File: src/rtl/iram_loader_pkg.sv
// Shared definitions for the monitor-side i-RAM loader.
package iram_loader_pkg;

    // Default i-RAM word-address width; must track the fetch stage.
    localparam int IWIDTH_DEF = 12;

    typedef enum logic [2:0] {
        S_IDLE  = 3'd0,
        S_LOAD  = 3'd1,
        S_WRITE = 3'd2,
        S_RADR  = 3'd3,
        S_RDATA = 3'd4,
        S_RSEND = 3'd5,
        S_RUN   = 3'd6
    } state_t;

endpackage

File: src/rtl/iram_loader_byte_packer.sv
// Packs up to four bytes into a little-endian 32-bit word.
// word is the merged value including the byte accepted this cycle, so it
// holds the complete word in the same cycle that word_rdy is high.
module iram_loader_byte_packer (
    input  logic        clk,
    input  logic        rst,
    input  logic        clear,
    input  logic        accept,
    input  logic [7:0]  byte_in,
    output logic        word_rdy,
    output logic [31:0] word
);

    logic [1:0]  bcnt;
    logic [31:0] word_q;
    logic [31:0] merged;

    // Drop the incoming byte into the lane selected by the byte counter
    always_comb begin
        merged = word_q;
        case (bcnt)
            2'd0: merged[7:0]   = byte_in;
            2'd1: merged[15:8]  = byte_in;
            2'd2: merged[23:16] = byte_in;
            2'd3: merged[31:24] = byte_in;
            default: merged = word_q;
        endcase
    end

    assign word     = merged;
    assign word_rdy = accept && (bcnt == 2'd3);

    // Lane counter and pack register; counter wraps to lane 0 after a full word
    always_ff @(posedge clk) begin
        if (rst || clear) begin
            bcnt   <= 2'd0;
            word_q <= 32'd0;
        end else if (accept) begin
            word_q <= merged;
            bcnt   <= bcnt + 2'd1;
        end
    end

endmodule

File: src/rtl/iram_loader.sv
// Monitor-side i-RAM master: byte-stream load, word dump, CPU launch.
//
// state   | meaning
// --------+-----------------------------------------------------------
// S_IDLE  | waiting for ld_start / rd_start / run_req
// S_LOAD  | collecting bytes into the packer
// S_WRITE | one-cycle i-RAM write of the packed word
// S_RADR  | monitor read address presented to i-RAM
// S_RDATA | capture i-RAM read data into out_word
// S_RSEND | hold out_vld until the consumer takes the word
// S_RUN   | one-cycle pc_start pulse
module iram_loader
    import iram_loader_pkg::*;
#(
    parameter int IWIDTH = IWIDTH_DEF
) (
    input  logic              clk,
    input  logic              rst,
    input  logic              ld_start,
    input  logic [IWIDTH-1:0] ld_adr,
    input  logic [IWIDTH:0]   ld_len,
    input  logic [7:0]        byte_in,
    input  logic              byte_vld,
    input  logic              rd_start,
    input  logic [IWIDTH-1:0] rd_adr,
    input  logic [IWIDTH:0]   rd_len,
    output logic [31:0]       out_word,
    output logic              out_vld,
    input  logic              out_rdy,
    input  logic              run_req,
    input  logic [29:0]       run_adr,
    output logic [IWIDTH-1:0] i_ram_wadr,
    output logic [31:0]       i_ram_wdata,
    output logic              i_ram_wen,
    output logic [IWIDTH-1:0] i_ram_radr,
    input  logic [31:0]       i_ram_rdata,
    output logic              i_read_sel,
    output logic              pc_start,
    output logic [29:0]       start_adr,
    output logic              busy,
    output logic              done,
    output logic              byte_err
);

    localparam logic [IWIDTH:0]   CNT_ONE = (IWIDTH + 1)'(1);
    localparam logic [IWIDTH-1:0] ADR_ONE = IWIDTH'(1);

    state_t            state;
    logic [IWIDTH-1:0] adr;
    logic [IWIDTH:0]   wcnt;

    logic        pk_clear;
    logic        pk_accept;
    logic        pk_word_rdy;
    logic [31:0] pk_word;

    // A byte arriving in WRITE belongs to the next word, so it is accepted too
    assign pk_accept = byte_vld && ((state == S_LOAD) || (state == S_WRITE));
    assign pk_clear  = (state == S_IDLE) && ld_start;

    iram_loader_byte_packer u_packer (
        .clk      (clk),
        .rst      (rst),
        .clear    (pk_clear),
        .accept   (pk_accept),
        .byte_in  (byte_in),
        .word_rdy (pk_word_rdy),
        .word     (pk_word)
    );

    // Main sequencer with registered outputs
    always_ff @(posedge clk) begin
        if (rst) begin
            state       <= S_IDLE;
            adr         <= '0;
            wcnt        <= '0;
            out_word    <= 32'd0;
            out_vld     <= 1'b0;
            i_ram_wadr  <= '0;
            i_ram_wdata <= 32'd0;
            i_ram_wen   <= 1'b0;
            i_ram_radr  <= '0;
            i_read_sel  <= 1'b0;
            pc_start    <= 1'b0;
            start_adr   <= 30'd0;
            busy        <= 1'b0;
            done        <= 1'b0;
            byte_err    <= 1'b0;
        end else begin
            done      <= 1'b0;
            i_ram_wen <= 1'b0;
            pc_start  <= 1'b0;

            if (pk_clear) begin
                byte_err <= 1'b0;
            end else if (byte_vld && !pk_accept) begin
                byte_err <= 1'b1;
            end

            case (state)
                S_IDLE: begin
                    if (ld_start) begin
                        if (ld_len == '0) begin
                            done <= 1'b1;
                        end else begin
                            adr   <= ld_adr;
                            wcnt  <= ld_len;
                            busy  <= 1'b1;
                            state <= S_LOAD;
                        end
                    end else if (rd_start) begin
                        if (rd_len == '0) begin
                            done <= 1'b1;
                        end else begin
                            adr        <= rd_adr;
                            wcnt       <= rd_len;
                            i_ram_radr <= rd_adr;
                            i_read_sel <= 1'b1;
                            busy       <= 1'b1;
                            state      <= S_RADR;
                        end
                    end else if (run_req) begin
                        start_adr <= run_adr;
                        pc_start  <= 1'b1;
                        busy      <= 1'b1;
                        state     <= S_RUN;
                    end
                end

                S_LOAD: begin
                    if (pk_word_rdy) begin
                        i_ram_wen   <= 1'b1;
                        i_ram_wadr  <= adr;
                        i_ram_wdata <= pk_word;
                        state       <= S_WRITE;
                    end
                end

                S_WRITE: begin
                    adr  <= adr + ADR_ONE;
                    wcnt <= wcnt - CNT_ONE;
                    if (wcnt == CNT_ONE) begin
                        done  <= 1'b1;
                        busy  <= 1'b0;
                        state <= S_IDLE;
                    end else begin
                        state <= S_LOAD;
                    end
                end

                S_RADR: begin
                    state <= S_RDATA;
                end

                S_RDATA: begin
                    out_word <= i_ram_rdata;
                    out_vld  <= 1'b1;
                    state    <= S_RSEND;
                end

                S_RSEND: begin
                    if (out_rdy) begin
                        out_vld <= 1'b0;
                        adr     <= adr + ADR_ONE;
                        wcnt    <= wcnt - CNT_ONE;
                        if (wcnt == CNT_ONE) begin
                            i_read_sel <= 1'b0;
                            done       <= 1'b1;
                            busy       <= 1'b0;
                            state      <= S_IDLE;
                        end else begin
                            i_ram_radr <= adr + ADR_ONE;
                            state      <= S_RADR;
                        end
                    end
                end

                S_RUN: begin
                    done  <= 1'b1;
                    busy  <= 1'b0;
                    state <= S_IDLE;
                end

                default: begin
                    busy       <= 1'b0;
                    i_read_sel <= 1'b0;
                    out_vld    <= 1'b0;
                    state      <= S_IDLE;
                end
            endcase
        end
    end

endmodule

File: config.mk
export PLATFORM = ihp-sg13g2
export DESIGN_NAME = iram_loader
export DESIGN_NICKNAME = d
export VERILOG_FILES = /design/src/rtl/iram_loader_pkg.sv /design/src/rtl/iram_loader_byte_packer.sv /design/src/rtl/iram_loader.sv
export SDC_FILE = /design/constraint.sdc
export NUM_CORES = 1
export LEC_CHECK = 0
export ABC_CLOCK_PERIOD_IN_PS = 2000
export BUFFER_PORTS_ARGS = -buffer_cell sg13g2_buf_2
export CORE_MARGIN = 20
export CORE_UTILIZATION = 40
export DETAILED_ROUTE_END_ITERATION = 10
export SLEW_MARGIN = 15
export SYNTH_ARGS = -nofsm -noshare
export SYNTH_HDL_FRONTEND = slang
export SYNTH_SLANG_ARGS = --single-unit
File: constraint.sdc
create_clock -name clk -period 2 [get_ports clk]
set_clock_uncertainty 0.05 [all_clocks]
set_input_delay 0.4 -clock clk [delete_from_list [all_inputs] [get_ports clk]]
set_output_delay 0.4 -clock clk [all_outputs]
set_load 0.005 [all_outputs]
Word level (Yosys, flattened, before mapping)
Cells that the tools add are included.
- word-level logic and storage cells: 130
- register bits after elaboration: 187
- output and inout bits: 125
- add/subtract/negate cells: 3
- reduce and logical (&&, ||, !) cells: 27
- bitwise gates (word level): 7
- mux-type cells: 54
- equal/unequal tests: 22
- operators by type and width (kind ; number):
    2-to-1 mux 12 bit ; 8
    2-to-1 mux 13 bit ; 5
    case mux 13 bit (3 select lines) ; 1
    case mux 12 bit (3 select lines) ; 1
    2-to-1 mux 8 bit ; 4
    logical NOT 13 bit ; 2
    case mux 12 bit (2 select lines) ; 1
    2-to-1 mux 1 bit ; 21
    2-to-1 mux 3 bit ; 7
    case mux 3 bit (6 select lines) ; 1
    AND reduction 5 bit ; 3
    != test 2 bit, second input constant ; 7
    == test 13 x 1 -> 1 bit, second input constant ; 1
    subtractor 13 x 1 -> 13 bit, second input constant ; 1
    adder 12 x 1 -> 12 bit, second input constant ; 1
    AND reduction 6 bit ; 2
    OR reduction 5 bit ; 2
    == test 3 bit, second input constant ; 3
    != test 3 bit, second input constant ; 3
    != test 4 bit, second input constant ; 2
    case mux 1 bit (4 select lines) ; 2
    inverter 1 bit ; 7
    == test 3 x 2 -> 1 bit, second input constant ; 2
    case mux 1 bit (3 select lines) ; 2
    17 further kinds ; 24

Depth between registers and ports, before layout
Gate-level depths: netlist of run 1.
- word-level depth: 6
- gate-level depth with buffers: 11

By module
From an unflattened synthesis of run 1, not the netlist that was laid out.
- cells, all modules: 1121
- area total of the unflattened synthesis: 17995.1 µm²
- modules (own cells, without submodules) (module ; seq. area each (µm²) ; times used ; cells an instance ; area each (µm²)):
    iram_loader ; 7495.3 ; 1 ; 942 ; 14435.3
    iram_loader_byte_packer ; 1665.6 ; 1 ; 179 ; 3559.9

Least setup slack after synthesis of run 1
OpenSTA, ideal clock, no wires.
- path type: in2reg
- start: input port rd_len[1]
- end: register adr[0]
- required time: 1.812 ns
- buffers on the path: 3
- data arrival time: 1.232 ns
- cell stages on the path: 7
- path slack: 0.580 ns
- path through: nor4_1 and4_1 a221oi_1 buf_2 buf_4 buf_4 a221oi_1
- cells in the longest elaborated chain, start to end: 3
- ends and longest elaborated chain (what ; RTL line ; RTL):
    start, declared ; iram_loader.sv:26 ; input logic [IWIDTH:0] rd_len,
    logical NOT 13 bit ; iram_loader.sv:112 ; if (rd_len == '0) begin
    != test 3 bit (no line) ; - ;
    AND reduction 5 bit (no line) ; - ;
    end signal, assigned ; iram_loader.sv:106 ; adr <= ld_adr;
    end signal, assigned ; iram_loader.sv:115 ; adr <= rd_adr;
    end signal, assigned ; iram_loader.sv:140 ; adr <= adr + ADR_ONE;
    end, declared ; iram_loader.sv:49 ; logic [IWIDTH-1:0] adr;
No other way between the ends.
A chain may end at the register's enable or synchronous reset.

Worst setup path after layout of run 1
- start: register state[0]
- end: register wcnt[6]
- cells in the longest elaborated chain, start to end: 3
- elaborated cells between the ends (all ways): 10
- classes of those cells: 6 x eq/ne; 1 x mux; 3 x reduce/logical
- ends and longest elaborated chain (what ; RTL line ; RTL):
    start, declared ; iram_loader.sv:48 ; state_t state;
    start signal, assigned ; iram_loader.sv:74 ; state <= S_IDLE;
    start signal, assigned ; iram_loader.sv:109 ; state <= S_LOAD;
    start signal, assigned ; iram_loader.sv:120 ; state <= S_RADR;
    == test 3 bit, or another cell as far along ; iram_loader.sv:100 ; case (state)
    != test 2 bit (no line), or another cell as far along ; - ;
    AND reduction 5 bit (no line) ; - ;
    end signal, assigned ; iram_loader.sv:107 ; wcnt <= ld_len;
    end signal, assigned ; iram_loader.sv:116 ; wcnt <= rd_len;
    end signal, assigned ; iram_loader.sv:141 ; wcnt <= wcnt - CNT_ONE;
    end, declared ; iram_loader.sv:50 ; logic [IWIDTH:0] wcnt;
Parallel ways exist; a longest one is shown, timed or not.

==> key figures, run 1 <==
CTS
  – CTS root buffer: buf_8
  – Sinks on Clock Net: 179
  – Post-CTS setup buffers: 0
  – H-tree depth: 5
  – Hold_buf cts: 0
  – Worst-case clock buffer depth: 3
  – Worst skew pair latency: 370 ps
  – Post-CTS sizing: 0
  – Cts bufs inserted: 49
  – Worst-path clk slew: 30 ps
  – CTS tree: done

Floorplanning
  – Io pins: 252
  – Die width: 247 um
  – Die area: 0.0609 mm2
  – Core box area: 0.0414 mm2
  – Die height: 247 um
  – Standard-cell rows: 53
  – Initial core utilization: 41.3%
  – N_taps: 0

Worst setup path
  – FF-to-FF End: wcnt[6]
  – CP required: 2190 ps
  – Critical path type: flip-flop to flip-flop
  – Worst-path fanout max: 8
  – Worst Setup SP: state[0]
  – CP endpoint kind: flip-flop
  – Crit path DAT: 1890 ps
  – Worst r2r path cells: 7
  – CP Capture Point: wcnt[6]
  – Startpoint type of the worst setup path: flip-flop
  – Critical R2R Launch: state[0]
  – R2R Setup Slk: 300 ps

Yosys
  – Synth cell types: 38
  – Most common cell in the synthesized netlist: nand2_1
  – Cells after synthesis: 1,060
  – Mean area per synthesized cell: 16.1 um2
  – Synth Register Bits: 179
  – Cell Area, Synth: 0.0171 mm2
  – Top FF cell, synth: dfrbpq_1
  – Ys Warns: 1
  – Commonest cells in the netlist: 261 x nand2_1, 179 x dfrbpq_1, 131 x a21oi_1
  – Post-synth top area cell: dfrbpq_1
  – Post-synth top area share: 51.3%
  – Post-synthesis sequential area ratio: 51.3%
  – Ranking of synthesized cells by area: dfrbpq_1 51%, nand2_1 11%, a21oi_1 7.0%

STA
  – Period utilization: 85.1%
  – Min cycle time layout: 1700 ps
  – Count of pins over their slew limit: 0
  – Setup-failing EPs final: 0
  – Final TNS setup: 0 ps
  – Worst-Margin Slew: 557 ps
  – Max-fanout violation count: 1
  – Max frequency: 588 MHz
  – Final hold vios: 0
  – RSZ-0062 raised after global routing: false
  – Worst slew margin: 77.8%

Global route
  – Vias in the first global route: 8,829
  – Largest net degree at the start of global routing: 17
  – Grt ovf: 0
  – First-pass GRT wire length: 61,900 um
  – Initial antenna violation count: 0
  – Tot GR Track Use: 8.78%

Min path
  – Min-Delay Path Class: primary input to flip-flop

Final layout
  – Share of cells above drive strength 1: 25.9%
  – Filler instances: 2,366
  – Final Util: 53.3%
  – N_diodes: 0
  – Final #Nets: 1,677
  – Area growth, synth to finish: 29.0%

Routing
  – ANT nets after route: 0
  – Drt via density: 5.42
  – Drt initial violations: 291
  – Routed WL: 40,800 um
  – Drt pass-1 iters: 4
  – # DRC: 0
  – Avg WL per Cell: 26.1 um
  – Vias: 8,454

Placed design
  – I/O Buffers: 251
  – Routability cong.: 0.585
  – Final HPWL DP: 33,000 um

Run status
  – Status: complete, but fails checks
  – Failing checks: max-fanout violations

Pwr
  – Leak: 1330 nW
  – Power per standard cell area: 481 mW/mm2
  – VDD IR max: 12,000 uV

Run
  – Max-Cap Viols: 0
[placed cells by master, fill, tap and decap left out, types with 6 or more instances in the layout]
master and instances:
nand2b_1 19, buf_8 34, nand3_1 13, nor2_2 7, buf_2 259, nand2_2 36
nor4_1 8, nand2_1 261, nor3_1 13, dfrbpq_1 179, buf_16 16, inv_1 25
and2_1 19, buf_1 99, nor2b_1 6, xnor2_1 8, mux2_1 18, tiehi 179
a22oi_1 16, a21oi_2 37, a21o_1 8, a21oi_1 131, nor2_1 43, nor3_2 8
nand3b_1 11, o21ai_1 68, a221oi_1 6
[how the worst min path moves through the flow]
stage	start	end	slack (ps)	cells after the start
floorplan	byte_err	byte_err	220	2
global placement	byte_err	byte_err	230	2
detailed placement	u_packer.word_q[7]	i_ram_wdata[7]	230	2
CTS	run_adr[6]	start_adr[6]	110	3
global route	i_ram_rdata[7]	out_word[7]	80	3
finish	i_ram_rdata[3]	out_word[3]	140	3
[stage by stage]
stage | hold WS (ps) | area [um2] | std cells | worst slack (ps) | power [W]
6_report | 144 | 22000 | 1561 | 298 | 0.0106
5_1_grt | 81.3 | 22000 | 1561 | 150 | 0.0110
4_1_cts | 114 | 22000 | 1561 | 305 | 0.0106
3_5_place_dp | 233 | 20500 | 1499 | 149 | 0.00704
2_1_floorplan | 219 | 18400 | 1238 | 580 | 0.00654
3_3_place_gp | 226 | 20500 | 1499 | 205 | 0.00702
[flip-flops by register name, summed over array words and instances (netlist names), 2 cells and up]
register and count:
adr 12, i_ram_wadr 12, out_word 32, i_ram_radr 12, u_packer.bcnt 2, state 3, wcnt 13, start_adr 30
i_ram_wdata 32, u_packer.word_q 24
[power breakdown]
part | internal, W | switching, W
Clock | 0.00239 | 0.00119
Combinational | 0.000619 | 0.000924
Sequential | 0.00528 | 0.000190
[metal layers]
| metal | routed length, um | share of wire, % | track usage [%] | vias to the layer above |
|---|---|---|---|---|
| Metal5 | 0 | 0 | 0 | - |
| Metal4 | 799 | 2.0 | 0.0856 | 0 |
| Metal3 | 19100 | 47 | 14.8 | 147 |
| Metal2 | 20900 | 51 | 20.9 | 3820 |
| Metal1 | - | - | - | 4487 |
[worst max-delay path, stage by stage, from the launching register on]
cell and delay [ps]:
dfrbpq_1 260, nor3_2 130, and2_1 130, a221oi_1 450
buf_1 270, o21ai_1 100, a21o_1 130, a21oi_1 60
[cell type report]
class	instances	area, um2	share of cell area, %
Inverter	13	72.6	0.329
Tie cell	179	1300	5.89
Timing Repair Buffer	363	3150	14.3
Multi-Input combinational cell	765	7180	32.6
Clock inverter	13	70.8	0.321
Sequential cell	179	8770	39.8
Clock buffer	49	1500	6.82
[cell families after synthesis]
family	after synthesis	share of synthesized area [%]
simple gates	468	23.2
compound gates	266	15.8
flops	179	51.3
buf+inv	115	6.66
mux	18	1.91
xor+xnor	13	1.10
other cells	1	0.0425
(Power assumes the default switching activity.)
==> inputs of run 2 (changes only) <==
Settings changed: ABC_AREA from default to 1, CTS_BUF_LIST from default to sg13g2_buf_2 sg13g2_buf_4 sg13g2_buf_8.
==> run 2 against run 1 <==
  * The run still ends with max-fanout violations unresolved
  * Critical path depth up 5
  * Fmax down 5.3%
  * Count of clock-buffer cells in the layout unchanged
  * First-iteration DRC count up 38%
  * Worst setup slack worse by 94 ps
  * Flip-flop and latch count up 8
  * Final cell count up 8.3%
  * Global-route usage down 0.35 points
  * Sequential share of layout area up 1.5 points
  * Sequential power up 16%
  * Clock power down 20%
  * Critical endpoint is now i_ram_wdata[4]
==> key figures, run 2 <==
CTS
  – Worst-path clk slew: 30 ps (about the same)
  – Post-CTS setup buffers: 0 (unchanged)
  – Post-CTS sizing: 0 (unchanged)
  – Worst skew pair latency: 310 ps (was 370 ps)
  – Worst-case clock buffer depth: 3 (unchanged)
  – CTS root buffer: buf_8 (unchanged)
  – Cts bufs inserted: 49 (unchanged)
  – H-tree depth: 5 (unchanged)
  – Sinks on Clock Net: 187 (was 179)
  – Hold_buf cts: 0 (unchanged)
  – CTS tree: done (unchanged)

Placed design
  – Final HPWL DP: 32,600 um (was 33,000 um)
  – Routability cong.: 0.564 (was 0.585)
  – I/O Buffers: 251 (unchanged)
  – Post-DP Area: 0.0210 mm2 (was 0.0205 mm2)

Floorplanning
  – Core box area: 0.0424 mm2 (was 0.0414 mm2)
  – N_taps: 0 (unchanged)
  – Standard-cell rows: 54 (was 53)
  – Die height: 248 um (was 247 um)
  – Die width: 248 um (was 247 um)
  – Die area: 0.0616 mm2 (was 0.0609 mm2)
  – Initial core utilization: 40.8% (was 41.3%)
  – Io pins: 252 (unchanged)

Global route
  – First-pass GRT wire length: 60,300 um (was 61,900 um)
  – GR peak layer: Metal2 (unchanged)
  – Tot GR Track Use: 8.43% (was 8.78%)
  – Metal4 usage: 0.0639% (was 0.0856%)
  – Vias in the first global route: 9,074 (was 8,829)
  – Metal2 Track Usage GR: 22.0% (was 20.9%)
  – Initial antenna violation count: 0 (unchanged)
  – GR Util Metal3: 12.7% (was 14.8%)
  – Largest net degree at the start of global routing: 17 (unchanged)
  – Grt ovf: 0 (unchanged)

Yosys
  – Ys Warns: 1 (unchanged)
  – Cell Area, Synth: 0.0173 mm2 (was 0.0171 mm2)
  – Synth cell types: 29 (was 38)
  – Mean area per synthesized cell: 14.8 um2 (was 16.1 um2)
  – Commonest cells in the netlist: 222 x o21ai_1, 218 x a21oi_1, 187 x dfrbpq_1 (was 261 x nand2_1, 179 x dfrbpq_1, 131 x a21oi_1)
  – Synth Register Bits: 187 (was 179)
  – Cells after synthesis: 1,167 (was 1,060)
  – Most common cell in the synthesized netlist: o21ai_1 (was nand2_1)
  – Post-synth top area cell: dfrbpq_1 (unchanged)
  – Post-synthesis sequential area ratio: 52.9% (was 51.3%)
  – Top FF cell, synth: dfrbpq_1 (unchanged)
  – Ranking of synthesized cells by area: dfrbpq_1 53%, o21ai_1 12%, a21oi_1 11% (was dfrbpq_1 51%, nand2_1 11%, a21oi_1 7.0%)
  – Post-synth top area share: 52.9% (was 51.3%)

STA
  – Min cycle time layout: 1800 ps (was 1700 ps)
  – Max frequency: 557 MHz (was 588 MHz)
  – RSZ-0062 raised after global routing: false (unchanged)
  – Worst slew margin: 83.6% (was 77.8%)
  – Final hold vios: 0 (unchanged)
  – Max-fanout violation count: 1 (unchanged)
  – Setup-failing EPs final: 0 (unchanged)
  – Worst-Margin Slew: 412 ps (was 557 ps)
  – Final TNS setup: 0 ps (unchanged)
  – Count of pins over their slew limit: 0 (unchanged)
  – Period utilization: 89.8% (was 85.1%)

Run status
  – Status: complete, but fails checks (unchanged)
  – Failing checks: max-fanout violations (unchanged)

Routing
  – ANT nets after route: 0 (unchanged)
  – DRT Metal2 WL: 22,500 um (was 20,900 um)
  – Avg WL per Cell: 23.7 um (was 26.1 um)
  – Drt via density: 5.28 (was 5.42)
  – Vias: 8,924 (was 8,454)
  – Metal4 wire length: 913 um (was 799 um)
  – Routed WL: 40,000 um (was 40,800 um)
  – Routed Metal3 length: 16,600 um (was 19,100 um)
  – Drt pass-1 iters: 4 (unchanged)
  – # DRC: 0 (unchanged)
  – Drt initial violations: 401 (was 291)

Final layout
  – Fin area: 0.0222 mm2 (was 0.0220 mm2)
  – Final Util: 52.3% (was 53.3%)
  – Most frequent cells in the layout: 255 x buf_2, 222 x o21ai_1, 218 x a21oi_1, 187 x dfrbpq_1, 187 x tiehi (was 261 x nand2_1, 259 x buf_2, 179 x dfrbpq_1, 179 x tiehi, 131 x a21oi_1)
  – Final #Nets: 1,815 (was 1,677)
  – Area growth, synth to finish: 28.1% (was 29.0%)
  – Share of cells above drive strength 1: 19.8% (was 25.9%)
  – Top flop regs: i_ram_wdata x32, out_word x32, u_packer.word_q x32 (was i_ram_wdata x32, out_word x32, start_adr x30)
  – N_diodes: 0 (unchanged)
  – Filler instances: 2,528 (was 2,366)
  – Most common cell after layout, fill and taps aside: buf_2 (was nand2_1)

Worst setup path
  – Worst Setup SP: state[1] (was state[0])
  – Startpoint type of the worst setup path: flip-flop (unchanged)
  – Critical path type: flip-flop to flip-flop (unchanged)
  – Worst-path fanout max: 8 (unchanged)
  – Crit path DAT: 1920 ps (was 1890 ps)
  – Critical R2R Launch: state[1] (was state[0])
  – CP required: 2130 ps (was 2190 ps)
  – CP endpoint kind: flip-flop (unchanged)

Run
  – Max-Cap Viols: 0 (unchanged)

Min path
  – Worst hold start: i_ram_rdata[31] (was i_ram_rdata[3])
  – Min-Delay Path Class: primary input to flip-flop (unchanged)

Pwr
  – VDD IR max: 9640 uV (was 12,000 uV)
  – Power per standard cell area: 534 mW/mm2 (was 481 mW/mm2)
  – Leak: 1360 nW (was 1330 nW)
-- run 2: changes by cell type after synthesis, sizes merged, moves of 16 or more --
cell   before  now
a21oi     168  218
buf       102   85
inv        13  184
mux2       18    2
nand2     297  119
o21ai      68  222
-- run 2: final timing paths --
check / to / slack [ps] / depth (start not counted)
worst max-delay path: i_ram_wdata[4] / 200 / 12
worst min-delay path: out_word[31] / 210 / 3
worst max register to register: i_ram_wdata[4] / 200 / 12
worst min register to register: start_adr[0] / 230 / 2
-- run 2: routing by layer --
layer	part of all wire, %	vias up
Metal1	-	4815
Metal2	56	3983
Metal3	41	126
Metal4	2.3	0
Metal5	0	-
-- run 2: where the power goes --
| part | internal (W) | switching (W) |
|---|---|---|
| combinational | 0.000965 | 0.00163 |
| clock | 0.00180 | 0.00108 |
| sequential | 0.00605 | 0.000308 |
-- run 2: area by class of cell --
class                      count  area (um2)  share of cell area, %
timing repair buffer         369        3150                   14.2
clock buffer                  49        1160                   5.21
sequential                   187        9160                   41.3
clock inverter                 5        27.2                  0.123
multi-input combinational    710        6300                   28.4
tie                          187        1360                   6.12
inverter                     184        1030                   4.66
-- run 2: logic make-up (layout without fill, tap and decap cells) --
family                    count (synthesis)  after routing  share of synthesized area [%]
muxes                                     2              2                          0.209
xor gates and xnor gates                  5              5                          0.419
and+or+nand+nor                         260            260                           12.5
DFF                                     187            187                           52.9
AOI/OAI and AO/OA                       443            443                           23.3
buffers and inverters                   269            607                           10.7
other                                     1            187                         0.0419
-- run 2: metrics by stage --
stage	hold slack (ps)	total power, W	setup slack (ps)	cells
global placement	224	0.00892	204	1637
detailed placement	228	0.00898	200	1637
CTS	184	0.0119	187	1691
finish	210	0.0118	203	1691
floorplan	216	0.00819	643	1353
global route	180	0.0124	31.0	1691
-- run 2: critical path, stage by stage, from the launching register on --
cell and delay (ps):
dfrbpq_1 270, inv_1 70, nor2_2 80, nand2_1 120
nand2b_1 80, nand2_1 70, nor2_1 60, nand2_1 210
buf_1 190, buf_1 160, buf_1 150, o21ai_1 120
a21oi_1 50
